## config.mk

```make
export PLATFORM = asap7
export DESIGN_NAME = wolfram_ca_stepper
export DESIGN_NICKNAME = d
export VERILOG_FILES = /design/src/rtl/wolfram_ca_stepper.sv
export SDC_FILE = /design/constraint.sdc
export NUM_CORES = 1
export LEC_CHECK = 0
export ABC_AREA = 1
export BUFFER_PORTS_ARGS = -buffer_cell BUFx2_ASAP7_75t_R
export CAP_MARGIN = 25
export CORE_MARGIN = 1
export CORE_UTILIZATION = 47
export CORNER = TC
export CTS_CLUSTER_DIAMETER = 25
export DETAILED_ROUTE_END_ITERATION = 8
export GPL_TIMING_DRIVEN = 0
export PLACE_DENSITY_LB_ADDON = 0.1
export SLEW_MARGIN = 30
export SYNTH_ARGS = -nofsm -noshare
export SYNTH_HDL_FRONTEND = slang
export SYNTH_SLANG_ARGS = --single-unit
```

## constraint.sdc

```tcl
# times in ps, capacitances in fF
create_clock -name clk -period 390 [get_ports clk]
set_clock_uncertainty 5 [all_clocks]
set_input_delay 39 -clock clk [delete_from_list [all_inputs] [get_ports clk]]
set_output_delay 39 -clock clk [all_outputs]
set_load 1 [all_outputs]
```

## src/rtl/wolfram_ca_stepper.sv

```systemverilog
// Elementary (Wolfram-rule) cellular automaton: CELLS cells share one run-time
// 8-bit rule and advance a requested number of generations per start/done run.
module wolfram_ca_stepper #(
    parameter int CELLS    = 16,
    parameter int BOUNDARY = 0,
    parameter int STEPS_W  = 8
) (
    input  logic               clk,
    input  logic               rst_n,
    input  logic               start,
    input  logic [7:0]         rule_in,
    input  logic [CELLS-1:0]   seed_in,
    input  logic [STEPS_W-1:0] steps_in,
    input  logic               hold,
    input  logic               abort,
    output logic               busy,
    output logic               done,
    output logic [CELLS-1:0]   state_out,
    output logic [STEPS_W-1:0] step_count
);

    typedef enum logic [1:0] {
        IDLE = 2'd0,
        RUN  = 2'd1,
        DONE = 2'd2
    } fsm_t;

    fsm_t               state;
    fsm_t               state_next;
    logic [7:0]         rule;
    logic [7:0]         rule_next;
    logic [STEPS_W-1:0] steps;
    logic [STEPS_W-1:0] steps_next;
    logic [CELLS-1:0]   gen_next;
    logic [CELLS-1:0]   gen_stepped;
    logic [STEPS_W-1:0] count_next;
    logic [STEPS_W-1:0] count_inc;

    // The generation is padded with one neighbour on each side so every cell
    // reads a uniform 3-bit window {left, self, right} from the padded vector.
    function automatic logic [CELLS-1:0] next_generation(
        input logic [CELLS-1:0] cur,
        input logic [7:0]       r
    );
        logic [CELLS+1:0] ext;
        logic [CELLS-1:0] nxt;
        logic [2:0]       idx;
        if (BOUNDARY == 0) begin
            ext = {cur[0], cur, cur[CELLS-1]};
        end else begin
            ext = {1'b0, cur, 1'b0};
        end
        nxt = '0;
        for (int i = 0; i < CELLS; i++) begin
            idx    = ext[i +: 3];
            nxt[i] = r[idx];
        end
        return nxt;
    endfunction

    assign gen_stepped = next_generation(state_out, rule);

    always_comb begin
        state_next = state;
        rule_next  = rule;
        steps_next = steps;
        gen_next   = state_out;
        count_next = step_count;
        count_inc  = step_count + 1'b1;
        case (state)
            IDLE: begin
                if (start) begin
                    rule_next  = rule_in;
                    steps_next = steps_in;
                    gen_next   = seed_in;
                    count_next = '0;
                    state_next = (steps_in == '0) ? DONE : RUN;
                end
            end
            RUN: begin
                // abort outranks hold, which outranks stepping
                if (abort) begin
                    state_next = IDLE;
                end else if (!hold) begin
                    gen_next   = gen_stepped;
                    count_next = count_inc;
                    if (count_inc == steps) begin
                        state_next = DONE;
                    end
                end
            end
            DONE: begin
                state_next = IDLE;
            end
            default: begin
                state_next = IDLE;
            end
        endcase
    end

    // busy/done are registered from the next state so they line up with it.
    always_ff @(posedge clk or negedge rst_n) begin
        if (!rst_n) begin
            state      <= IDLE;
            rule       <= '0;
            steps      <= '0;
            state_out  <= '0;
            step_count <= '0;
            busy       <= 1'b0;
            done       <= 1'b0;
        end else begin
            state      <= state_next;
            rule       <= rule_next;
            steps      <= steps_next;
            state_out  <= gen_next;
            step_count <= count_next;
            busy       <= (state_next == RUN);
            done       <= (state_next == DONE);
        end
    end

endmodule

```

* Word level (Yosys, flattened, before mapping)
Cells that the tools add are included. W data, S select, Z words.
Storage, ports and cells: bits in registers 44, input port bits 37, output and inout bits 26, word-level logic and storage cells 82
Cells by class: $add $sub $neg 1, magnitude comparators 16, equality and inequality tests 7, muxes and demuxes 46, reductions and logical operators 5
Operators with widths (number):
- $lt A3 B4 Y1 const B | 16
- $bmux W1 S3 | 16
- $mux W16 | 3
- $pmux W16 S2 | 1
- $mux W8 | 3
- $mux W1 | 16
- $pmux W8 S2 | 1
- $mux W2 | 5
- $add A8 B1 Y8 const B | 1
- $eq A8 B8 Y1 | 1
- $logic_not A8 Y1 | 1
- $ne A2 B2 Y1 const B | 3
- $eq A2 B1 Y1 const B | 2
- $pmux W2 S2 | 1
- $reduce_and A4 Y1 | 1
- $eq A2 B2 Y1 const B | 1
- $logic_not A2 Y1 | 1
- $reduce_and A2 Y1 | 1
- $reduce_bool A2 Y1 | 1

* Longest topological paths before layout
Gate-level depths: netlist of the first run.
depth after elaboration 7, gate-level depth with buffers 11

* Least setup slack after synthesis of the first run
No wires, ideal clock.
path kind reg-to-reg, start point reg step_count[0], end point reg done, library setup time 25.1 ps, arrival 278.1 ps, data required time 359.9 ps, slack 81.7 ps, cell stages (with the launch flop) 10, period minus slack after synthesis 308.3 ps, cells stage by stage DFFASRHQNx1 > NOR2x2 > NAND2x2 > NOR2x2 > INVx3 > NAND2x2 > XOR2x1 > NOR2x1 > NAND3x1 > OAI21x1
On the way: longest elaborated chain between the ends 7
Ends and longest elaborated chain:
- from (decl) | RTL line 19 | output logic [STEPS_W-1:0] step_count
- from (signal assigned) | RTL line 116 | step_count <= count_next;
- $add A8 B1 Y8 | RTL line 69 | count_inc = step_count + 1'b1;
- $eq A8 B8 Y1 | RTL line 87 | if (count_inc == steps) begin
- $mux W2 | RTL line 87
- $mux W2 | RTL line 84 | end else if (!hold) begin
- $mux W2 | RTL line 82 | if (abort) begin
- $pmux W2 S2 | RTL line 70 | case (state)
- via state_next[1] | RTL line 29 | fsm_t state_next;
- $eq A2 B2 Y1 | RTL line 118 | done <= (state_next == DONE);
- to (signal assigned) | RTL line 118
- to (decl) | RTL line 17 | output logic done,
The timed path passes the listed nets, and every way through them passes these cells. A chain may end at the register's enable or synchronous reset.

* Worst setup path in the final report of the first run
Same ends and word-level chain as after synthesis.

==> results.cfg, run 1 <==
[timing]
fin_crit_ps = 338
rsz0062_at_grt = no
max_freq_mhz = 2960
finalHoldViolations = 0
drv_slew = 0
setup_viol = 0
fin_ws_ps = 51.9
tns_ps = 0
post-route-period-util = 0.867
worst_hold_slack_ps = 1.50
slew_headroom = 0.354
worst_slew_pin_slew_ps = 207

[synth]
ys.flop_type = DFFASRHQNx1
ys_ff_latch = 42
syn_inst = 444
yosys.area_share.adder = 0
synth_top_area_frac = 0.296
syn_avg_cell_area_um2 = 0.121
synth_comb_area_leader = compound AO/OA/AOI/OAI gates
synth-simple-area-share = 0.179
synth_xor_xnor_area_share = 0.0214
ys_async_sr_fraction = 1.00
yosys_warnings = 1
yosysTopAreaCell = DFFASRHQNx1
synthDistinctLibCells = 35
seq_area_frac_synth = 0.296
syn-cell-area_um2 = 53.8
synth.area.top_cells = DFFASRHQNx1 (30%), AO21x1 (19%), AOI21x1 (6.3%), NOR2x1 (4.7%), NAND2x1 (4.6%)
synth-compound-area-share = 0.413

[drt]
wl_m2_um = 540
drt_iter0_markers = 192
antenna_left = 0
avgRoutedWirePerCell_um = 2.02
num_vias = 4658
postRouteWirelength_mm = 1.34
firstDrtPassIters = 4
wl_m4_um = 146
m3_length_um = 622
drc = 0
viasPerCell = 7.02

[clocking]
max-clock-path-buffers = 2
insertion_delay_ps = 60
cts_tree = done
h-tree-depth = 2
cts_setup_buffers = 0
cts_inserted_buffers = 5
path_clk_slew_ps = 30
cts.sinks = 42
cts-root-buf = BUFx4

[power]
ir_drop_uv = 6190
powerDensity_mw_per_mm2 = 12900
leakagePower_uw = 0.0451

[min_path]
hp-class = input port to async pin

[finish]
areaGrowthSynthToFinish_pct = 22.0
drive_gt1_frac = 0.319
n_antenna_cell = 0
final_core_util = 0.586
layout.nets = 622
postLayoutCellArea_um2 = 65.6
nFillCells = 649

[worst_setup_path]
setup.worst_path.start_class = register
crit_type = register to register
crit_path_max_fanout = 9
endpoint_kind = register
critPathRequiredTime_ps = 430
cp_data_arrival_time_ps = 378

[floorplanning]
core.rowCount = 39
fp.dieArea_um2 = 161
start_util = 0.480
io-pin-count = 63
die_y_um = 12.7
fp.coreArea_um2 = 112
fp.dieW_um = 12.7

[place]
place_congestion = 0.563
place_area_um2 = 62.4
io_buffers = 62
pre_cts_slack_ps = 54.2
dp.final_hpwl_um = 953

[grt]
grt_pass1_vias = 4319
track_usage = 0.102
grt_pass1_wl_mm = 2.16
grt_max_degree = 43
grt_overflow_total = 0

[job]
cap_violations = 0

[run_status]
outcome = finished, final reports clean
==> path summary, 6_finish.rpt <==
kind	from	endpoint	slack (ps)	cells after the start
setup / recovery	step_count[0]$_DFFE_PN0P_	done$_DFF_PN0_	52	9
hold / removal	rst_n	state_out[4]$_DFFE_PN0P_	2	1
setup reg to reg	step_count[0]$_DFFE_PN0P_	done$_DFF_PN0_	52	9
hold reg to reg	step_count[5]$_DFFE_PN0P_	step_count[5]$_DFFE_PN0P_	62	1
max in group asynchronous	rst_n	state_out[6]$_DFFE_PN0P_	330	1
min in group clk	rule_in[5]	rule[5]$_DFFE_PN0P_	6	3
==> cell usage in the layout, fill, tap and decap left out, types with 5 or more instances in the layout <==
cell	n
OR3x1	5
NOR2x1	29
OA21x2	14
BUFx4	5
AND3x1	7
BUFx2	121
AO21x1	116
OAI21x1	16
NAND2x2	5
TIEHIx1	42
NAND2x1	28
AO32x1	5
AOI21x1	29
INVx1	48
AOI22x1	13
DFFASRHQNx1	42
OA211x2	17
AND2x2	5
NAND3x1	8
==> registers in the layout, indices dropped and copies added, names as in the netlist <==
signal	flops
state_out	16
state	1
done	1
step_count	8
steps	8
rule	8
==> worst max-delay path, cell delays in order (launching register included) <==
cell         delay, ps
DFFASRHQNx1         89
NOR2x2              40
NAND2x2             53
NOR2x2              30
INVx3               15
NAND2x2             12
XOR2x1              28
NOR2x1              17
NAND3x1             13
OAI21x1             14
==> per-layer routing <==
metal,part of all wire,vias up,GRT usage
M1,-,1773,-
M2,0.40,2553,0.266
M3,0.46,298,0.190
M4,0.11,34,0.0247
M5,0.021,0,0.0187
M6,0,0,0
M7,0,-,0
==> power breakdown <==
part	total [µW]	internal (µW)	switching, µW	leakage, µW
Combinational	572	275	297	0.0370
Clock	79.6	27.8	51.7	0.000944
Sequential	197	160	37.0	0.00716
Total	849	463	386	0.0451
==> timing repair <==
item | CTS | global route
hold endpoints to repair | 31 | 0
gates resized for setup | 0 | 0
hold buffers | 31 | 0
==> metrics by stage <==
step / power (µW) / instances
floorplan: 670 / 485
global placement: 758 / 625
detailed placement: 764 / 625
CTS: 847 / 664
global route: 885 / 664
finish: 849 / 664
==> Yosys cell counts (7+ instances only) <==
library cell and instances:
AND3x1 7, NOR2x1 29, OA21x2 14, AO21x1 116, AOI21x1 29, DFFASRHQNx1 42, NAND2x1 28, OA211x2 17
AOI22x1 13, OAI21x1 16, INVx1 48, BUFx2 28, NAND3x1 8
==> layout make-up <==
| cell class | count | area [µm²] | area share |
|---|---|---|---|
| Buffer | 32 | 2.48 | 0.0378 |
| Clock inverter | 3 | 0.496 | 0.00755 |
| Multi-Input combinational cell | 318 | 33.0 | 0.503 |
| Clock buffer | 5 | 0.510 | 0.00778 |
| Sequential cell | 42 | 15.9 | 0.243 |
| Tap cell | 78 | 2.27 | 0.0347 |
| Tie cell | 42 | 1.84 | 0.0280 |
| Timing Repair Buffer | 93 | 6.78 | 0.103 |
| Inverter | 51 | 2.35 | 0.0358 |
==> cells by family after synthesis <==
logic type	Yosys count
other cells	1
compound gates	216
flops	42
xor+xnor	7
simple gates	95
buf+inv	83
Note: power is estimated with default switching activity, not from simulation.
==> run 2: changes to the inputs <==
- CTS_CLUSTER_SIZE: not set -> 20
- MAX_ROUTING_LAYER: not set -> M5
- clock period: 390 -> 405 ps (I/O delays scaled with it)
==> run 2 against run 1 <==
Net effect:
- clock power fell by 3.3%
- critical path type unchanged
- largest cell class unchanged
- largest power group unchanged
- critical path depth did not move
- wire length rose by 0.30%
- maximum frequency rose by 0.23%
- register-to-register slack improved by 16 ps
- non-clock buffer count did not move
- the flow now finishes with violations (negative hold slack)
- combinational power fell by 3.7%
- worst setup slack improved by 16 ps
- cell count did not move
==> results.cfg, run 2 (synthesized netlist as in run 1, its figures left out) <==
[clocking]
post_cts_resized = 0
path_clk_slew_ps = 30
cts_tree = done
max-clock-path-buffers = 2
cts_setup_buffers = 0
cts_hold_buffers = 31
cts_inserted_buffers = 5
h-tree-depth = 2
cts-root-buf = BUFx4
insertion_delay_ps = 60
cts.sinks = 42

[floorplanning]
core.rowCount = 39
fp.dieArea_um2 = 161
die_y_um = 12.7
fp.dieW_um = 12.7
io-pin-count = 63
start_util = 0.480
fp.coreArea_um2 = 112

[worst_setup_path]
cp_data_arrival_time_ps = 378
slowest_delay_ps = 89
critPathRequiredTime_ps = 445
regToRegSetupSlack_ps = 68
crit_type = register to register
endpoint_kind = register
setup.worst_path.start_class = register
critPathSlowestCell = DFFASRHQNx1
crit_path_max_fanout = 9
crit_family = simple AND/OR/NAND/NOR gates
crit_chain = NOR2x2, NAND2x2, NOR2x2, INVx3, NAND2x2, XOR2x1, NOR2x1, NAND3x1, OAI21x1
critPathBufInv = 1

[finish]
largest-register = state_out
n_antenna_cell = 0
final_cell_mix = BUFx2 (121), AO21x1 (116), INVx1 (48)
drive_gt1_frac = 0.319
mostFrequentLayoutCell = BUFx2
areaGrowthSynthToFinish_pct = 22.0
nFillCells = 649
layout.nets = 622
largest_reg_flops = 16

[drt]
drt_iter0_markers = 187
drc = 0
viasPerCell = 6.96
postRouteWirelength_mm = 1.34
antenna_left = 0
avgRoutedWirePerCell_um = 2.02
num_vias = 4624
firstDrtPassIters = 4

[timing]
slew_headroom = 0.324
tns_ps = 0
rsz0062_at_grt = no
setup_viol = 0
max_freq_mhz = 2960
post-route-period-util = 0.833
fin_ws_ps = 67.7
drv_slew = 0
finalHoldViolations = 2
worst_hold_slack_ps = -1.92
fin_crit_ps = 337
worst_slew_pin_slew_ps = 216

[power]
leakagePower_uw = 0.0451
ir_drop_uv = 5960
switching_share = 0.455
p_clk_frac = 0.094
powerDensity_mw_per_mm2 = 12500
pwr-share-seq = 0.232
p_switching_uw = 372
p_int_uw = 446
power_frac_comb = 0.674

[job]
cap_violations = 0

[grt]
grt_max_degree = 43
grt_overflow_total = 0
grt_pass1_wl_mm = 2.16
track_usage = 0.133
grt_pass1_vias = 4320

[run_status]
outcome = finished with violations
failed_checks = negative hold slack

[place]
pre_cts_slack_ps = 69.1
place_congestion = 0.587
dp.final_hpwl_um = 953
io_buffers = 62

[min_path]
hp-class = input port to async pin
## run 2: power by group through the flow
stage                     registers (µW)  clock network, µW  logic, µW
after global placement               192                  0        538
after CTS                            189               77.9        549
final                                190               77.0        551
after floorplan                      186                  0        459
after detailed placement             193                  0        542
after global routing                 192               81.8        578
## run 2: final timing paths
kind	start	endpoint	cells after the start
hold / removal	rst_n	state_out[4]$_DFFE_PN0P_	1
max in group asynchronous	rst_n	step_count[5]$_DFFE_PN0P_	1
hold reg to reg	step_count[5]$_DFFE_PN0P_	step_count[5]$_DFFE_PN0P_	1
min in group clk	rule_in[5]	rule[5]$_DFFE_PN0P_	3
setup / recovery	step_count[0]$_DFFE_PN0P_	done$_DFF_PN0_	9
setup reg to reg	step_count[0]$_DFFE_PN0P_	done$_DFF_PN0_	9
## run 2: routing by layer
metal	track usage	wire, µm	vias to the layer above	part of all wire
M1	-	-	1773	-
M2	0.267	547	2507	0.41
M3	0.190	626	306	0.47
M4	0.0234	140	38	0.10
M5	0.0187	28	0	0.021
M6	-	0	0	0
M7	-	0	-	0
## run 2: per-stage QoR
stage | cells | util | power, µW | cell area, µm² | hold WS [ps]
floorplan | 485 | - | 645 | 55.6 | 14.3
global placement | 625 | 0.557 | 730 | 62.4 | 60.1
detailed placement | 625 | 0.557 | 735 | 62.4 | 60.4
CTS | 664 | 0.586 | 816 | 65.6 | 7.90
global route | 664 | 0.586 | 852 | 65.6 | 6.45
finish | 664 | 0.586 | 818 | 65.6 | -1.92
## run 2: cell type report
cell class	count	area (µm²)	area share
Multi-Input combinational cell	318	33.0	0.503
Sequential cell	42	15.9	0.243
Timing Repair Buffer	93	6.78	0.103
Buffer	32	2.48	0.0378
Inverter	51	2.35	0.0358
Tap cell	78	2.27	0.0347
Tie cell	42	1.84	0.0280
Clock buffer	5	0.510	0.00778
Clock inverter	3	0.496	0.00755
==> run 3: changes to the inputs <==
- clock period: 405 -> 340 ps (I/O delays scaled with it)
==> run 3 against run 2 <==
Net effect:
- the flow still finishes with violations (negative hold slack)
- first-iteration DRC count grew 7.5%
- power grew 19%
- worst setup slack lost 46 ps
- non-clock buffer count grew 5
- via count grew 0.82%
==> results.cfg, run 3 (synthesized netlist as in run 1, its figures left out) <==
[clocking]
cts-root-buf = BUFx4
max-clock-path-buffers = 2
cts.sinks = 42
insertion_delay_ps = 60
cts_tree = done
path_clk_slew_ps = 30
post_cts_resized = 0
h-tree-depth = 2
cts_inserted_buffers = 5

[drt]
firstDrtPassIters = 4
num_vias = 4662
postRouteWirelength_mm = 1.36
avgRoutedWirePerCell_um = 2.03
wl_m2_um = 558
viasPerCell = 6.97
wl_m4_um = 135
m3_length_um = 633
drc = 0
antenna_left = 0
drt_iter0_markers = 201

[finish]
largest_reg_flops = 16
drive_gt1_frac = 0.325
n_antenna_cell = 0
nFillCells = 655
final_cell_mix = BUFx2 (122), AO21x1 (116), INVx1 (48)
layout.nets = 627
mostFrequentLayoutCell = BUFx2
register_area_um2 = 15.9
areaGrowthSynthToFinish_pct = 22.8
fin_cells = 669
multi_input_area_um2 = 33.0
final_core_util = 0.590
largest-register = state_out

[timing]
fin_crit_ps = 318
tns_ps = 0
slew_headroom = 0.351
drv_slew = 0
worst_hold_slack_ps = -4.42
worst_slew_pin_slew_ps = 208
setup_viol = 0
rsz0062_at_grt = no
max_freq_mhz = 3140
post-route-period-util = 0.936
finalHoldViolations = 4

[floorplanning]
start_util = 0.480
fp.dieArea_um2 = 161
fp.coreArea_um2 = 112
fp.dieW_um = 12.7
core.rowCount = 39
die_y_um = 12.7
io-pin-count = 63

[grt]
grt_overflow_total = 0
grt_pass1_vias = 4320
track_usage = 0.133
grt_pass1_wl_mm = 2.16
grt_max_degree = 43

[place]
dp.final_hpwl_um = 953
place_inst = 625
io_buffers = 62
place_congestion = 0.587

[power]
powerDensity_mw_per_mm2 = 14800
ir_drop_uv = 7090
leakagePower_uw = 0.0460

[job]
cap_violations = 0

[worst_setup_path]
crit_type = register to register
worstRegToRegCells = 9
setup.worst_path.start_class = register
critPathRequiredTime_ps = 380
crit_path_max_fanout = 9
cp_data_arrival_time_ps = 358
endpoint_kind = register

[min_path]
hp-class = input port to async pin

[run_status]
outcome = finished with violations
failed_checks = negative hold slack
[run 3: final timing paths]
check	to	slack, ps	startpoint
max	state[0]$_DFF_PN0_	22	step_count[0]$_DFFE_PN0P_
min	state_out[4]$_DFFE_PN0P_	-4	rst_n
max reg2reg	state[0]$_DFF_PN0_	22	step_count[0]$_DFFE_PN0P_
min reg2reg	step_count[5]$_DFFE_PN0P_	62	step_count[5]$_DFFE_PN0P_
max in group asynchronous	step_count[5]$_DFFE_PN0P_	285	rst_n
min in group clk	rule[5]$_DFFE_PN0P_	1	rule_in[5]
[run 3: worst max-delay path, stage by stage, from the launching register on]
cell,delay [ps]
DFFASRHQNx1,80
NOR2x2,36
NAND2x2,47
INVx6,17
NAND2x2,15
NAND2x2,13
XNOR2x1,29
NAND3x1,23
NOR2x1,18
OAI21x1,14
[run 3: final cells by class]
class / instances / share of cell area
Buffer: 32 / 0.0375
Tap cell: 78 / 0.0344
Inverter: 51 / 0.0355
Tie cell: 42 / 0.0278
Multi-Input combinational cell: 318 / 0.499
Clock buffer: 5 / 0.00773
Sequential cell: 42 / 0.241
Timing Repair Buffer: 98 / 0.109
Clock inverter: 3 / 0.00751
[run 3: routing by layer]
layer / vias up / part of all wire / track usage
M1: 1783 / - / -
M2: 2548 / 0.41 / 0.267
M3: 291 / 0.47 / 0.190
M4: 40 / 0.10 / 0.0234
M5: 0 / 0.021 / 0.0187
M6: 0 / 0 / -
M7: - / 0 / -
[run 3: power by group]
group          total [µW]  internal, µW  switching (µW)
registers             225           184            41.7
clock network        91.3          31.9            59.4
logic                 658           316             342
total                 975           532             443
[run 3: stage by stage]
| step | power, µW | hold slack, ps | setup slack, ps | cell area [µm²] |
|---|---|---|---|---|
| detailed placement | 876 | 53.9 | 4.09 | 62.4 |
| global route | 1020 | 0.231 | 7.17 | 66.0 |
| finish | 975 | -4.42 | 21.9 | 66.0 |
| global placement | 870 | 53.6 | 7.14 | 62.4 |
| CTS | 972 | 1.40 | 6.38 | 65.6 |
| floorplan | 769 | 7.84 | 31.7 | 55.6 |
[run 3: repair_timing]
item	CTS	global route
setup endpoints to repair	0	2
hold endpoints to repair	31	1
setup buffers	0	4
hold buffers	31	1
